<file path="src/rtl/robot_tracker_if.sv">
// Command/status bundle between the upstream robot controller and the tracker.
// master: drives the en/front/rotate commands; slave: the tracker, returns pose and counters.
interface robot_tracker_if #(
  parameter int unsigned W = 4
) ();

  logic         en;
  logic         front;
  logic         rotate;
  logic [W-1:0] x;
  logic [W-1:0] y;
  logic [1:0]   heading;
  logic [15:0]  steps;
  logic [15:0]  turns;
  logic         at_home;
  logic         err;
  logic         bump;

  modport master (
    output en, front, rotate,
    input  x, y, heading, steps, turns, at_home, err, bump
  );

  modport slave (
    input  en, front, rotate,
    output x, y, heading, steps, turns, at_home, err, bump
  );

endinterface

</file>
<file path="src/rtl/robot_tracker.sv">
// Grid position/heading tracker for a robot driven by front/rotate commands.
// Optional macro TRACKER_BOUNDS_EN: block moves that leave the 0..2^W-1 grid and pulse bump;
// when undefined, coordinates wrap modulo 2^W and bump stays 0.
module robot_tracker #(
  parameter int unsigned W      = 4,
  parameter int unsigned HOME_X = 0,
  parameter int unsigned HOME_Y = 0
) (
  input  logic              clk,
  input  logic              rst_n,
  robot_tracker_if.slave    bus_io
);

  localparam logic [W-1:0] HomeX = W'(HOME_X);
  localparam logic [W-1:0] HomeY = W'(HOME_Y);

  typedef enum logic [1:0] {
    HdN = 2'd0,
    HdE = 2'd1,
    HdS = 2'd2,
    HdW = 2'd3
  } heading_e;

  heading_e     heading_q, heading_d;
  logic [W-1:0] x_q, x_d;
  logic [W-1:0] y_q, y_d;
  logic [15:0]  steps_q, turns_q;
  logic         err_q, bump_q;
  logic         blocked;

  // Candidate position for a forward move, next clockwise heading, and edge-of-grid check.
  always_comb begin
    x_d       = x_q;
    y_d       = y_q;
    heading_d = HdN;
    blocked   = 1'b0;
    unique case (heading_q)
      HdN: begin
        y_d       = y_q + W'(1);
        heading_d = HdE;
`ifdef TRACKER_BOUNDS_EN
        blocked   = (y_q == '1);
`endif
      end
      HdE: begin
        x_d       = x_q + W'(1);
        heading_d = HdS;
`ifdef TRACKER_BOUNDS_EN
        blocked   = (x_q == '1);
`endif
      end
      HdS: begin
        y_d       = y_q - W'(1);
        heading_d = HdW;
`ifdef TRACKER_BOUNDS_EN
        blocked   = (y_q == '0);
`endif
      end
      HdW: begin
        x_d       = x_q - W'(1);
        heading_d = HdN;
`ifdef TRACKER_BOUNDS_EN
        blocked   = (x_q == '0);
`endif
      end
      default: ;
    endcase
  end

  // Heading FSM plus pose/counter registers; front+rotate together is illegal and does nothing.
  always_ff @(posedge clk or negedge rst_n) begin
    if (!rst_n) begin
      heading_q <= HdN;
      x_q       <= HomeX;
      y_q       <= HomeY;
      steps_q   <= '0;
      turns_q   <= '0;
      err_q     <= 1'b0;
      bump_q    <= 1'b0;
    end else begin
      bump_q <= 1'b0;
      if (bus_io.en) begin
        if (bus_io.front && bus_io.rotate) begin
          err_q <= 1'b1;
        end else if (bus_io.rotate) begin
          heading_q <= heading_d;
          if (turns_q != 16'hFFFF) turns_q <= turns_q + 16'd1;
        end else if (bus_io.front) begin
          if (blocked) begin
            bump_q <= 1'b1;
          end else begin
            x_q <= x_d;
            y_q <= y_d;
            if (steps_q != 16'hFFFF) steps_q <= steps_q + 16'd1;
          end
        end
      end
    end
  end

  assign bus_io.x       = x_q;
  assign bus_io.y       = y_q;
  assign bus_io.heading = heading_q;
  assign bus_io.steps   = steps_q;
  assign bus_io.turns   = turns_q;
  assign bus_io.err     = err_q;
  assign bus_io.bump    = bump_q;
  assign bus_io.at_home = (x_q == HomeX) && (y_q == HomeY);

endmodule

</file>
<file path="src/flat_wrapper.sv">
// flat-port wrapper written by rule: the top's interface ports become plain ports
module robot_tracker_flat 
#(
  parameter int unsigned W      = 4,
  parameter int unsigned HOME_X = 0,
  parameter int unsigned HOME_Y = 0
)
  (clk, rst_n, bus_io_en, bus_io_front, bus_io_rotate, bus_io_x, bus_io_y, bus_io_heading, bus_io_steps, bus_io_turns, bus_io_at_home, bus_io_err, bus_io_bump);
  robot_tracker_if #(.W(W)) bus_io_i ();
  input  logic clk;
  input  logic rst_n;
  input wire logic [$bits(bus_io_i.en)-1:0] bus_io_en;
  input wire logic [$bits(bus_io_i.front)-1:0] bus_io_front;
  input wire logic [$bits(bus_io_i.rotate)-1:0] bus_io_rotate;
  output wire logic [$bits(bus_io_i.x)-1:0] bus_io_x;
  output wire logic [$bits(bus_io_i.y)-1:0] bus_io_y;
  output wire logic [$bits(bus_io_i.heading)-1:0] bus_io_heading;
  output wire logic [$bits(bus_io_i.steps)-1:0] bus_io_steps;
  output wire logic [$bits(bus_io_i.turns)-1:0] bus_io_turns;
  output wire logic [$bits(bus_io_i.at_home)-1:0] bus_io_at_home;
  output wire logic [$bits(bus_io_i.err)-1:0] bus_io_err;
  output wire logic [$bits(bus_io_i.bump)-1:0] bus_io_bump;
  assign bus_io_i.en = bus_io_en;
  assign bus_io_i.front = bus_io_front;
  assign bus_io_i.rotate = bus_io_rotate;
  assign bus_io_x = bus_io_i.x;
  assign bus_io_y = bus_io_i.y;
  assign bus_io_heading = bus_io_i.heading;
  assign bus_io_steps = bus_io_i.steps;
  assign bus_io_turns = bus_io_i.turns;
  assign bus_io_at_home = bus_io_i.at_home;
  assign bus_io_err = bus_io_i.err;
  assign bus_io_bump = bus_io_i.bump;
  robot_tracker #(.W(W), .HOME_X(HOME_X), .HOME_Y(HOME_Y)) u_core (.clk(clk), .rst_n(rst_n), .bus_io(bus_io_i));
endmodule
</file>
<file path="config.mk">
export PLATFORM = asap7
export DESIGN_NAME = robot_tracker_flat
export DESIGN_NICKNAME = d
export VERILOG_FILES = /design/src/rtl/robot_tracker_if.sv /design/src/rtl/robot_tracker.sv /design/src/flat_wrapper.sv
export SDC_FILE = /design/constraint.sdc
export NUM_CORES = 1
export LEC_CHECK = 0
export ABC_AREA = 1
export BUFFER_PORTS_ARGS = -buffer_cell BUFx4_ASAP7_75t_R
export CORE_MARGIN = 1.5
export CORE_UTILIZATION = 60
export CORNER = WC
export CTS_CLUSTER_DIAMETER = 5
export DETAILED_ROUTE_END_ITERATION = 12
export PLACE_DENSITY = 0.85
export SYNTH_ARGS = -nofsm -noshare
export SYNTH_HDL_FRONTEND = slang
export SYNTH_SLANG_ARGS = --single-unit
</file>
<file path="constraint.sdc">
# times in ps, capacitances in fF
create_clock -name clk -period 741 [get_ports clk]
set_input_delay 74.1 -clock clk [delete_from_list [all_inputs] [get_ports clk]]
set_output_delay 74.1 -clock clk [all_outputs]
set_load 10 [all_outputs]
</file>
== Word-level counts from Yosys, hierarchy flattened ==
Cells that the tools add are included.
W data, S select, Z words.

* Flip-flop bits (word level): 43
* Input bits: 5
* Output and inout port bits: 45
* Logic and storage cells: 35

* Equal/unequal tests: 5
* Add/sub/neg operators: 6
* Multiplexer cells: 3
* Reductions and logical operators: 13
* Bitwise logic cells: 2

{| class="wikitable"
|+ Operator list
! kind !! count
|-
| $add A16 B1 Y16 const B || 2
|-
| $ne A16 B16 Y1 const B || 2
|-
| $pmux W4 S2 || 2
|-
| $reduce_and A5 Y1 || 3
|-
| $add A4 B1 Y4 const B || 2
|-
| $logic_not A4 Y1 || 2
|-
| $pmux W2 S4 || 1
|-
| $sub A4 B1 Y4 const B || 2
|-
| $eq A2 B2 Y1 const B || 2
|-
| $reduce_and A4 Y1 || 1
|-
| $reduce_bool A2 Y1 || 2
|-
| $reduce_and A3 Y1 || 1
|-
| $eq A2 B1 Y1 const B || 1
|-
| $logic_and A1 B1 Y1 || 2
|-
| $logic_not A2 Y1 || 1
|-
| $not A1 Y1 || 2
|-
| $reduce_and A2 Y1 || 1
|}

== Depth between registers and ports, before layout ==
Gate-level depths: netlist of the first run.

* Word-level depth: 3
* Depth in mapped cells: 9
* Mapped depth without buffers: 9

== Worst setup path before layout of the first run ==
OpenSTA, ideal clock, no wires.

* Path kind: reg-to-reg
* Start: register u_core.heading_q[1] (netlist: u_core.bus_io.heading[1])
* End: register u_core.y_q[2] (netlist: u_core.bus_io.y[2])
* Arrival time: 415.3 ps
* Stages on the path, launching flop included: 8
* Path slack: 290.3 ps
* Clock period less this slack: 450.7 ps
* Library setup time: 35.4 ps
* Path buffers: 0
* Data required time: 705.6 ps
* Cell sequence: DFFASRHQNx1 INVx1 NAND2x1 INVx1 FAx1 XNOR2x2 NOR2x1 XOR2x2

* Word-level cells in the longest chain between the ends: 3
* Elaborated cells between the ends (all ways): 5
* Classes of those cells: 1 x eq/ne; 1 x mux; 3 x reduce/logical

{| class="wikitable"
|+ RTL lines
! item !! RTL line !! text
|-
| from (decl) || robot_tracker.sv:24 || <nowiki>heading_e heading_q, heading_d;</nowiki>
|-
| from (signal assigned) || robot_tracker.sv:73 || <nowiki>heading_q <= HdN;</nowiki>
|-
| from (signal assigned) || robot_tracker.sv:86 || <nowiki>heading_q <= heading_d;</nowiki>
|-
| $eq A2 B2 Y1 or $logic_not A2 Y1 (tied branches) || robot_tracker.sv:37 || <nowiki>unique case (heading_q)</nowiki>
|-
| $reduce_bool A2 Y1 (no source line) || -- ||
|-
| $reduce_and A5 Y1 (no source line) || -- ||
|-
| to (signal assigned) || robot_tracker.sv:75 || <nowiki>y_q <= HomeY;</nowiki>
|-
| to (signal assigned) || robot_tracker.sv:93 || <nowiki>y_q <= y_d;</nowiki>
|-
| to (decl) || robot_tracker.sv:26 || <nowiki>logic [W-1:0] y_q, y_d;</nowiki>
|}

Parallel ways exist; a longest one is shown, timed or not.
A chain may end at the register's enable or synchronous reset.

== Worst setup path in the final report of the first run ==
* Start: register u_core.turns_q[0] (netlist: u_core.bus_io.turns[0])
* End: register u_core.turns_q[6] (netlist: u_core.bus_io.turns[6])

* Word-level cells in the longest chain between the ends: 2
* Elaborated cells between the ends (all ways): 3
* Classes of those cells: 1 x add/sub; 1 x eq/ne; 1 x reduce/logical

{| class="wikitable"
|+ RTL lines
! item !! RTL line !! text
|-
| from (decl) || robot_tracker.sv:27 || <nowiki>logic [15:0] steps_q, turns_q;</nowiki>
|-
| from (signal assigned) || robot_tracker.sv:87 || <nowiki>if (turns_q != 16'hFFFF) turns_q <= turns_q + 16'd1;</nowiki>
|-
| branches (longest 2 deep; another with $add A16 B1 Y16) || -- ||
|}

Parallel ways; which one is timed is not known.

==> out/results.txt, run 1 <==
final WL: 632 µm
Die ar.: 123.5 µm²
num rows: 29
Setup-failing EPs final: 0
syn avg cell area: 0.1416 µm²
Fin Hold WS: 10.55 ps
Ant. Diodes: 0
post-CTS resize count: 0
starting density of the core: 62.30%
pwr dens: 5111 nW/µm²
postcts setup bufs: 0
drt pass-1 iters: 2
setup TNS: 0 ps
vias: 2486
M3 WL post-DR: 331 µm
Layout Cells excl Fill: 430
synth-to-layout area growth: 21.62%
post-route minimum period: 559.6 ps
Yosys cell types: 29
largest net degree at the start of global routing: 44
DP Wirelength: 504.5 µm
hold crit path type: in -> async
Startpoint Class: flop
total grt overflow: 0
CTS Hold Bufs: 0
ys async rst share: 100.0%
RSZ-0062 raised after global routing: false
CP Capture Type: flop
CTS root buf: BUFx2
clock-pin slew on the worst setup and hold paths: 56 ps
CTS tree: done
post-route setup slack: 181.4 ps
IO Port Bufs: 48
synth warn: 1
Iter 0 DRT Violations: 80
DP Worst Slack: 190.1 ps
max cap viols: 0
clk_skew: 9.150 ps
Lkg Pwr: 0.5403 µW
DRT antenna net count: 0
Crit Path Class: reg -> reg
M4 wire len: 50 µm
# nets final: 378
cell total after placement: 422
Fin. Hold Viols: 0
outcome: finished, final reports clean
sequential share of the synthesized area: 41.25%
Die Ht: 11.11 µm
vias per cell: 5.781
Die Width: 11.11 µm
Final period util: 75.52%
Synth Register Bits: 43
vias in the first global route: 2411
DRC errors left: 0
wire per inst: 1.470 µm
I/O pin count: 50
share of cells above drive strength 1: 34.68%
total track usage: 6.598%
M2 WL: 232 µm
first-pass GRT wire length: 1.086 mm
CTS buffer count: 5
data arrival time of the worst path: 609 ps
worst skew pair latency: 81 ps
CTS HTree Levels: 2
gpl congestion: 0.5303
Post-Syn Instances: 279
worst-margin pin slew: 254.6 ps
Synth Cell Area: 39.51 µm²
worst path required time: 791 ps
Final Max Slew Viols: 0
clk buf depth: 2
Peak VDD IR: 1.371 mV
CP Max Fanout: 12
Top FF cell, synth: DFFASRHQNx1
# clock sinks: 43
core area: 63.42 µm²
Max-slew headroom: 20.44%
Peak Freq: 1787 MHz
layout make-up:
cell class / instances / area [µm²]
Sequential cell: 43 / 16.30
Multi-Input combinational cell: 174 / 19.84
Tie cell: 44 / 1.925
Timing Repair Buffer: 49 / 5.016
Inverter: 54 / 2.493
Fill cell: 336 / 15.37
Tap cell: 58 / 1.691
Clock buffer: 8 / 0.7873
report_power, final:
| part | internal, µW | switching, µW | leakage [µW] |
|---|---|---|---|
| clock network | 13.5 | 16.6 | 0.0123 |
| registers | 60.6 | 13.8 | 0.0958 |
| logic | 51.8 | 88.8 | 0.432 |
| total | 126 | 119 | 0.540 |
registers in the layout (all words and copies together), names as in the netlist:
signal	cells
u_core.bus_io.heading	2
u_core.bus_io.err	1
u_core.bus_io.steps	16
u_core.bus_io.x	4
u_core.bus_io.y	4
u_core.bus_io.turns	16
path summary, 6_finish.rpt:
path	startpoint	endpoint	slack (ps)	cells after the start
max	u_core.bus_io.turns[0]	u_core.bus_io.turns[6]	181	8
min	rst_n	u_core.bus_io.turns[2]	11	1
max reg2reg	u_core.bus_io.turns[0]	u_core.bus_io.turns[6]	181	8
min reg2reg	u_core.bus_io.turns[15]	u_core.bus_io.turns[15]	88	1
max in group asynchronous	rst_n	u_core.bus_io.steps[5]	676	1
min in group clk	bus_io_front	u_core.bus_io.err	28	2
cell usage after synthesis (6+ instances only):
| library cell | count | area share (%) |
|---|---|---|
| NAND2x1 | 24 | 5.3 |
| INVx2 | 9 | 1.3 |
| NAND2x2 | 14 | 5.2 |
| NOR2x2 | 6 | 2.2 |
| OAI21x1 | 19 | 5.6 |
| AO21x1 | 8 | 1.8 |
| INVx1 | 45 | 5.0 |
| XOR2x2 | 26 | 11 |
| NOR2x1 | 34 | 7.5 |
| AND2x2 | 11 | 2.4 |
| AND3x1 | 8 | 1.8 |
| DFFASRHQNx1 | 43 | 41 |
cell usage in the layout (no fill, tap or decap):
cell type    count
BUFx4           48
AO22x1           1
INVx2            9
NAND3x1          3
OAI21x1         19
AOI22x1          1
BUFx8            2
NAND2x1         24
AND2x2          11
BUFx2            6
FAx1             2
XOR2x1           1
NOR2x2           6
OA21x2           4
AND3x1           8
XNOR2x2          2
BUFx5            1
XOR2x2          26
NAND2x2         14
AND5x1           1
DFFASRHQNx1     43
AO21x1           8
NOR2x1          34
TIELOx1          1
OR3x1            4
TIEHIx1         43
INVx1           45
AOI21x1          4
AND4x1           1
per-layer routing:
| metal | global-route usage [%] | up-vias | share of wire (%) |
|---|---|---|---|
| M5 | 1.643 | 0 | 2.7 |
| M4 | 2.532 | 34 | 7.9 |
| M3 | 13.98 | 126 | 52 |
| M7 | 0 | - | 0 |
| M6 | 0 | 0 | 0 |
| M1 | - | 967 | - |
| M2 | 13.82 | 1359 | 37 |
through the flow:
step           power [µW]  utilization (%)  cell area, µm²
6_report            245.6            75.77           48.06
5_1_grt             254.6            75.77           48.06
4_1_cts             247.3            75.77           48.06
3_5_place_dp        217.8            74.53           47.27
3_3_place_gp        216.1            74.53           47.27
2_1_floorplan       188.2                -           41.35
worst max-delay path: stages, from the launching register on:
cell and delay [ps]:
DFFASRHQNx1 133, NOR2x2 37, NAND2x2 22, NOR2x2 41
NAND2x2 35, OAI21x1 115, BUFx5 104, NAND2x2 21
OAI21x1 14
cells by family (layout without fill, tap and decap cells):
family          count (synthesis)  in the layout  share of synthesized area (%)
flops                          43             43                          41.25
fa+ha+maj                       2              2                          1.033
xor+xnor                       29             29                          11.81
other cells                     2             44                         0.2214
buf+inv                        60            111                          8.303
simple gates                  106            106                          27.08
compound gates                 37             37                          10.30
Note: power is estimated with default switching activity, not from simulation.
==> inputs of run 2 (changes only) <==
- CORE_UTILIZATION: 60 -> 52
- PLACE_DENSITY: 0.85 -> 0.79
- clock period: 741 -> 495 ps (I/O delays scaled with it)
==> out/results.txt, run 2 (synthesis results as in run 1) <==
outcome: finished, final reports clean
CTS root buf: BUFx2
clk_skew: 10.73 ps
DP Wirelength: 513.3 µm
Tot Pwr: 366.5 µW
max cap viols: 0
cell total after placement: 430
CTS HTree Levels: 2
Setup-failing EPs final: 0
reg2reg start: u_core.bus_io.turns[0]
Die Width: 11.72 µm
Startpoint Class: flop
Crit Path Class: reg -> reg
Max-slew headroom: 50.04%
worst-margin pin slew: 159.9 ps
Sw Ratio: 48.95%
CTS Hold Bufs: 2
commonest cells after routing, fill and taps aside: BUFx4 (48), INVx1 (45), DFFASRHQNx1 (43), TIEHIx1 (43), NOR2x1 (34)
Critical-path top delay cell: DFFASRHQNx1
RSZ-0062 raised after global routing: false
combinational share of power: 57.6%
total grt overflow: 0
Final period util: 94.22%
postcts setup bufs: 0
data arrival time of the worst path: 519 ps
vias: 2465
Layout Cells excl Fill: 440
vias per cell: 5.602
wire per inst: 1.452 µm
CTS tree: done
worst path required time: 548 ps
Peak VDD IR: 2.774 mV
vias in the first global route: 2498
DRT antenna net count: 0
# nets final: 384
synth-to-layout area growth: 23.03%
DRC errors left: 0
share of cells above drive strength 1: 35.71%
CP top delay family: simple AND/OR/NAND/NOR gates
CP Capture Type: flop
drt pass-1 iters: 2
starting density of the core: 54.30%
cells on worst reg2reg path: 8
commonest non-fill, non-tap cell in the layout: BUFx4
IO Port Bufs: 48
hold crit path type: in -> async
crit path cell chain: NOR2x2 > NAND2x2 > NOR2x2 > NAND2x2 > OAI21x1 > BUFx5 > NAND2x2 > OAI21x1
CP Max Fanout: 10
Fin. Hold Viols: 0
clk buf depth: 2
Seq pwr share: 30.4%
Die Ht: 11.72 µm
gpl congestion: 0.5394
CTS buffer count: 5
final WL: 639 µm
post-CTS resize count: 0
num rows: 31
setup TNS: 0 ps
r2r setup slk: 29 ps
largest net degree at the start of global routing: 44
Peak Freq: 2144 MHz
total track usage: 6.212%
r2r endpoint: u_core.bus_io.turns[6]
first-pass GRT wire length: 1.129 mm
Ant. Diodes: 0
Iter 0 DRT Violations: 57
post-route minimum period: 466.4 ps
clock network fraction of total power: 12.0%
worst skew pair latency: 85 ps
clock-pin slew on the worst setup and hold paths: 58 ps
# clock sinks: 43
Lkg Pwr: 0.5486 µW
I/O pin count: 50
Final Max Slew Viols: 0
pwr dens: 7539 nW/µm²
Cell Int Power: 186.5 µW
core area: 72.77 µm²
Die ar.: 137.3 µm²
Crit path largest cell delay: 133 ps
WP buf/inv: 1
Top cell by count, worst path: NAND2x2
P_sw: 179.4 µW
## run 2: cell count changes in the layout (fill, tap and decap cells not counted)
cell	previous run	this run
BUFx6f	0	1
BUFx2	6	12
BUFx8	2	0
BUFx10	0	1
## run 2: layout make-up
class	count	area, µm²
Fill cell	413	24.16
Sequential cell	43	16.30
Tap cell	62	1.808
Timing Repair Buffer	55	5.526
Clock buffer	8	0.7144
Tie cell	44	1.925
Inverter	54	2.493
Multi-Input combinational cell	174	19.84
## run 2: worst register-to-register path, delay by kind of cell, from the launching register on
family / cells / stage delay (ps)
and+or+nand+nor: 5 / 158
DFF: 1 / 133
buffers and inverters: 1 / 77
AOI/OAI and AO/OA: 2 / 71
## run 2: worst max-delay path by stage
stage	from	to	slack (ps)	cells past startpoint
detailed placement	u_core.bus_io.turns[0]	u_core.bus_io.turns[7]	35	8
floorplan	u_core.bus_io.heading[1]	u_core.bus_io.y[2]	44	7
finish	u_core.bus_io.turns[0]	u_core.bus_io.turns[6]	29	8
global placement	u_core.bus_io.turns[0]	u_core.bus_io.turns[7]	48	8
CTS	u_core.bus_io.turns[0]	u_core.bus_io.turns[3]	28	8
global route	u_core.bus_io.turns[0]	u_core.bus_io.turns[3]	5	8
## run 2: power groups by stage
| stage | logic [µW] | clock network, µW | registers [µW] |
|---|---|---|---|
| global placement | 211 | 0 | 113 |
| CTS | 213 | 44.6 | 112 |
| finish | 211 | 44.1 | 111 |
| floorplan | 171 | 0 | 111 |
| detailed placement | 212 | 0 | 114 |
| global route | 219 | 46.6 | 114 |
## run 2: per-layer routing
layer | routed length, µm | up-vias | global-route usage (%)
M7 | 0 | - | 0
M6 | 0 | 0 | 0
M5 | 25 | 0 | 1.718
M4 | 52 | 36 | 2.396
M3 | 327 | 103 | 12.98
M2 | 235 | 1346 | 13.07
M1 | - | 980 | -
## run 2: stage by stage
| stage | instance area (µm²) | util (%) | setup WS [ps] | hold WS, ps |
|---|---|---|---|---|
| 2_1_floorplan | 41.35 | - | 44.34 | 21.25 |
| 3_3_place_gp | 47.75 | 65.62 | 48.34 | 86.79 |
| 3_5_place_dp | 47.75 | 65.62 | 35.19 | 88.39 |
| 4_1_cts | 48.61 | 66.80 | 28.29 | 9.517 |
| 5_1_grt | 48.61 | 66.80 | 4.939 | 4.099 |
| 6_report | 48.61 | 66.80 | 28.59 | 6.624 |
==> inputs of run 3 (changes only) <==
- CORE_UTILIZATION: 52 -> 53
- CTS_BUF_LIST: unset -> BUFx8_ASAP7_75t_R
- PLACE_DENSITY: 0.79 -> 0.83
==> out/results.txt, run 3 (synthesis results as in run 1) <==
clk buf depth: 2
final WL: 638 µm
CP Capture Type: flop
Lkg Pwr: 0.5490 µW
Top cell by count, worst path: NOR2x2
Die Width: 11.63 µm
share of cells above drive strength 1: 34.58%
first-pass GRT wire length: 1.135 mm
CTS tree: done
RSZ-0062 raised after global routing: false
outcome: finished, final reports clean
WP buf/inv: 2
# nets final: 381
fillers: 379
CP top delay family: simple AND/OR/NAND/NOR gates
Crit path largest cell delay: 113 ps
Fin Hold WS: 8.157 ps
DP Wirelength: 507.3 µm
clock-pin slew on the worst setup and hold paths: 24 ps
top sig layer: M5
Peak Freq: 2187 MHz
CTS HTree Levels: 2
Ant. Diodes: 0
data arrival time of the worst path: 498 ps
pwr dens: 7726 nW/µm²
M4 wire len: 57 µm
postcts setup bufs: 0
Crit Path Class: reg -> reg
Critical-path top delay cell: DFFASRHQNx1
starting density of the core: 54.98%
setup TNS: 0 ps
vias per cell: 5.639
# clock sinks: 43
crit path cell chain: NOR2x2 > NAND2x2 > INVx2 > NAND2x2 > OAI21x1 > BUFx2 > NOR2x2 > NOR2x1 > NOR2x2
post-CTS resize count: 0
core area: 71.86 µm²
hold crit path type: in -> async
CP Max Fanout: 8
Startpoint Class: flop
commonest non-fill, non-tap cell in the layout: BUFx4
IO Port Bufs: 48
num rows: 31
Max-slew headroom: 49.70%
CTS Hold Bufs: 0
Fin. Hold Viols: 0
M2 WL: 239 µm
worst skew pair latency: 68 ps
max cap viols: 0
worst path required time: 535 ps
M3 WL post-DR: 312 µm
wire per inst: 1.467 µm
commonest cells after routing, fill and taps aside: BUFx4 (48), INVx1 (46), DFFASRHQNx1 (43), TIEHIx1 (43), NOR2x1 (34)
DRT antenna net count: 0
Final period util: 92.36%
CTS buffer count: 5
synth-to-layout area growth: 22.77%
I/O pin count: 50
worst-margin pin slew: 161.0 ps
vias in the first global route: 2513
Final Max Slew Viols: 0
Setup-failing EPs final: 0
DRC errors left: 0
total grt overflow: 0
clk_skew: 3.152 ps
vias: 2453
total track usage: 6.238%
Die ar.: 135.4 µm²
largest net degree at the start of global routing: 44
Peak VDD IR: 2.702 mV
gpl congestion: 0.5587
drt pass-1 iters: 4
CTS root buf: BUFx8
Die Ht: 11.63 µm
post-route minimum period: 457.2 ps
Iter 0 DRT Violations: 59
==> run 3: cell count changes in the layout (fill, tap and decap cells not counted) <==
cell    before  now
BUFx10       1    0
BUFx5        1    0
BUFx2       12    2
BUFx6f       1    0
BUFx8        0    5
BUFx3        0    2
INVx1       45   46
==> run 3: routing by layer <==
layer	global-route usage, %	up-vias
M3	12.57	124
M6	0	0
M1	-	972
M7	0	-
M4	2.380	32
M5	1.880	0
M2	13.61	1325
==> run 3: worst paths after layout <==
kind,startpoint,end,slack [ps],cells after the start
max,u_core.bus_io.steps[0],u_core.bus_io.steps[5],38,9
min,rst_n,u_core.bus_io.steps[11],8,1
max reg2reg,u_core.bus_io.steps[0],u_core.bus_io.steps[5],38,9
min reg2reg,u_core.bus_io.steps[15],u_core.bus_io.steps[15],90,1
max in group asynchronous,rst_n,u_core.bus_io.turns[8],441,1
min in group clk,bus_io_front,u_core.bus_io.err,27,2
==> run 3: stage by stage <==
step,utilization [%],power [µW],setup slack (ps),instances,area (µm²)
after floorplan,-,281.6,44.34,321,41.35
after global placement,66.22,323.5,46.10,429,47.59
after detailed placement,66.22,325.4,38.07,429,47.59
after CTS,67.50,377.4,38.85,435,48.51
after global routing,67.50,388.1,20.63,435,48.51
final,67.50,374.8,37.83,435,48.51
==> run 3: layout make-up <==
| class | instances | area, µm² | share of cell area (%) |
|---|---|---|---|
| repair buffers | 52 | 5.220 | 10.76 |
| clock buffers | 5 | 0.8748 | 1.803 |
| multi-input cells | 174 | 19.84 | 40.91 |
| inverters | 54 | 2.493 | 5.140 |
| tie cells | 44 | 1.925 | 3.968 |
| well taps | 62 | 1.808 | 3.727 |
| clock inverters | 1 | 0.04374 | 0.09017 |
| flip-flops and latches | 43 | 16.30 | 33.60 |
==> run 3: power breakdown <==
part	leakage [µW]	total, µW	internal (µW)	switching [µW]
Combinational	0.436	210	77.6	132
Sequential	0.0958	112	91.5	20.5
Clock	0.0169	52.4	27.2	25.2
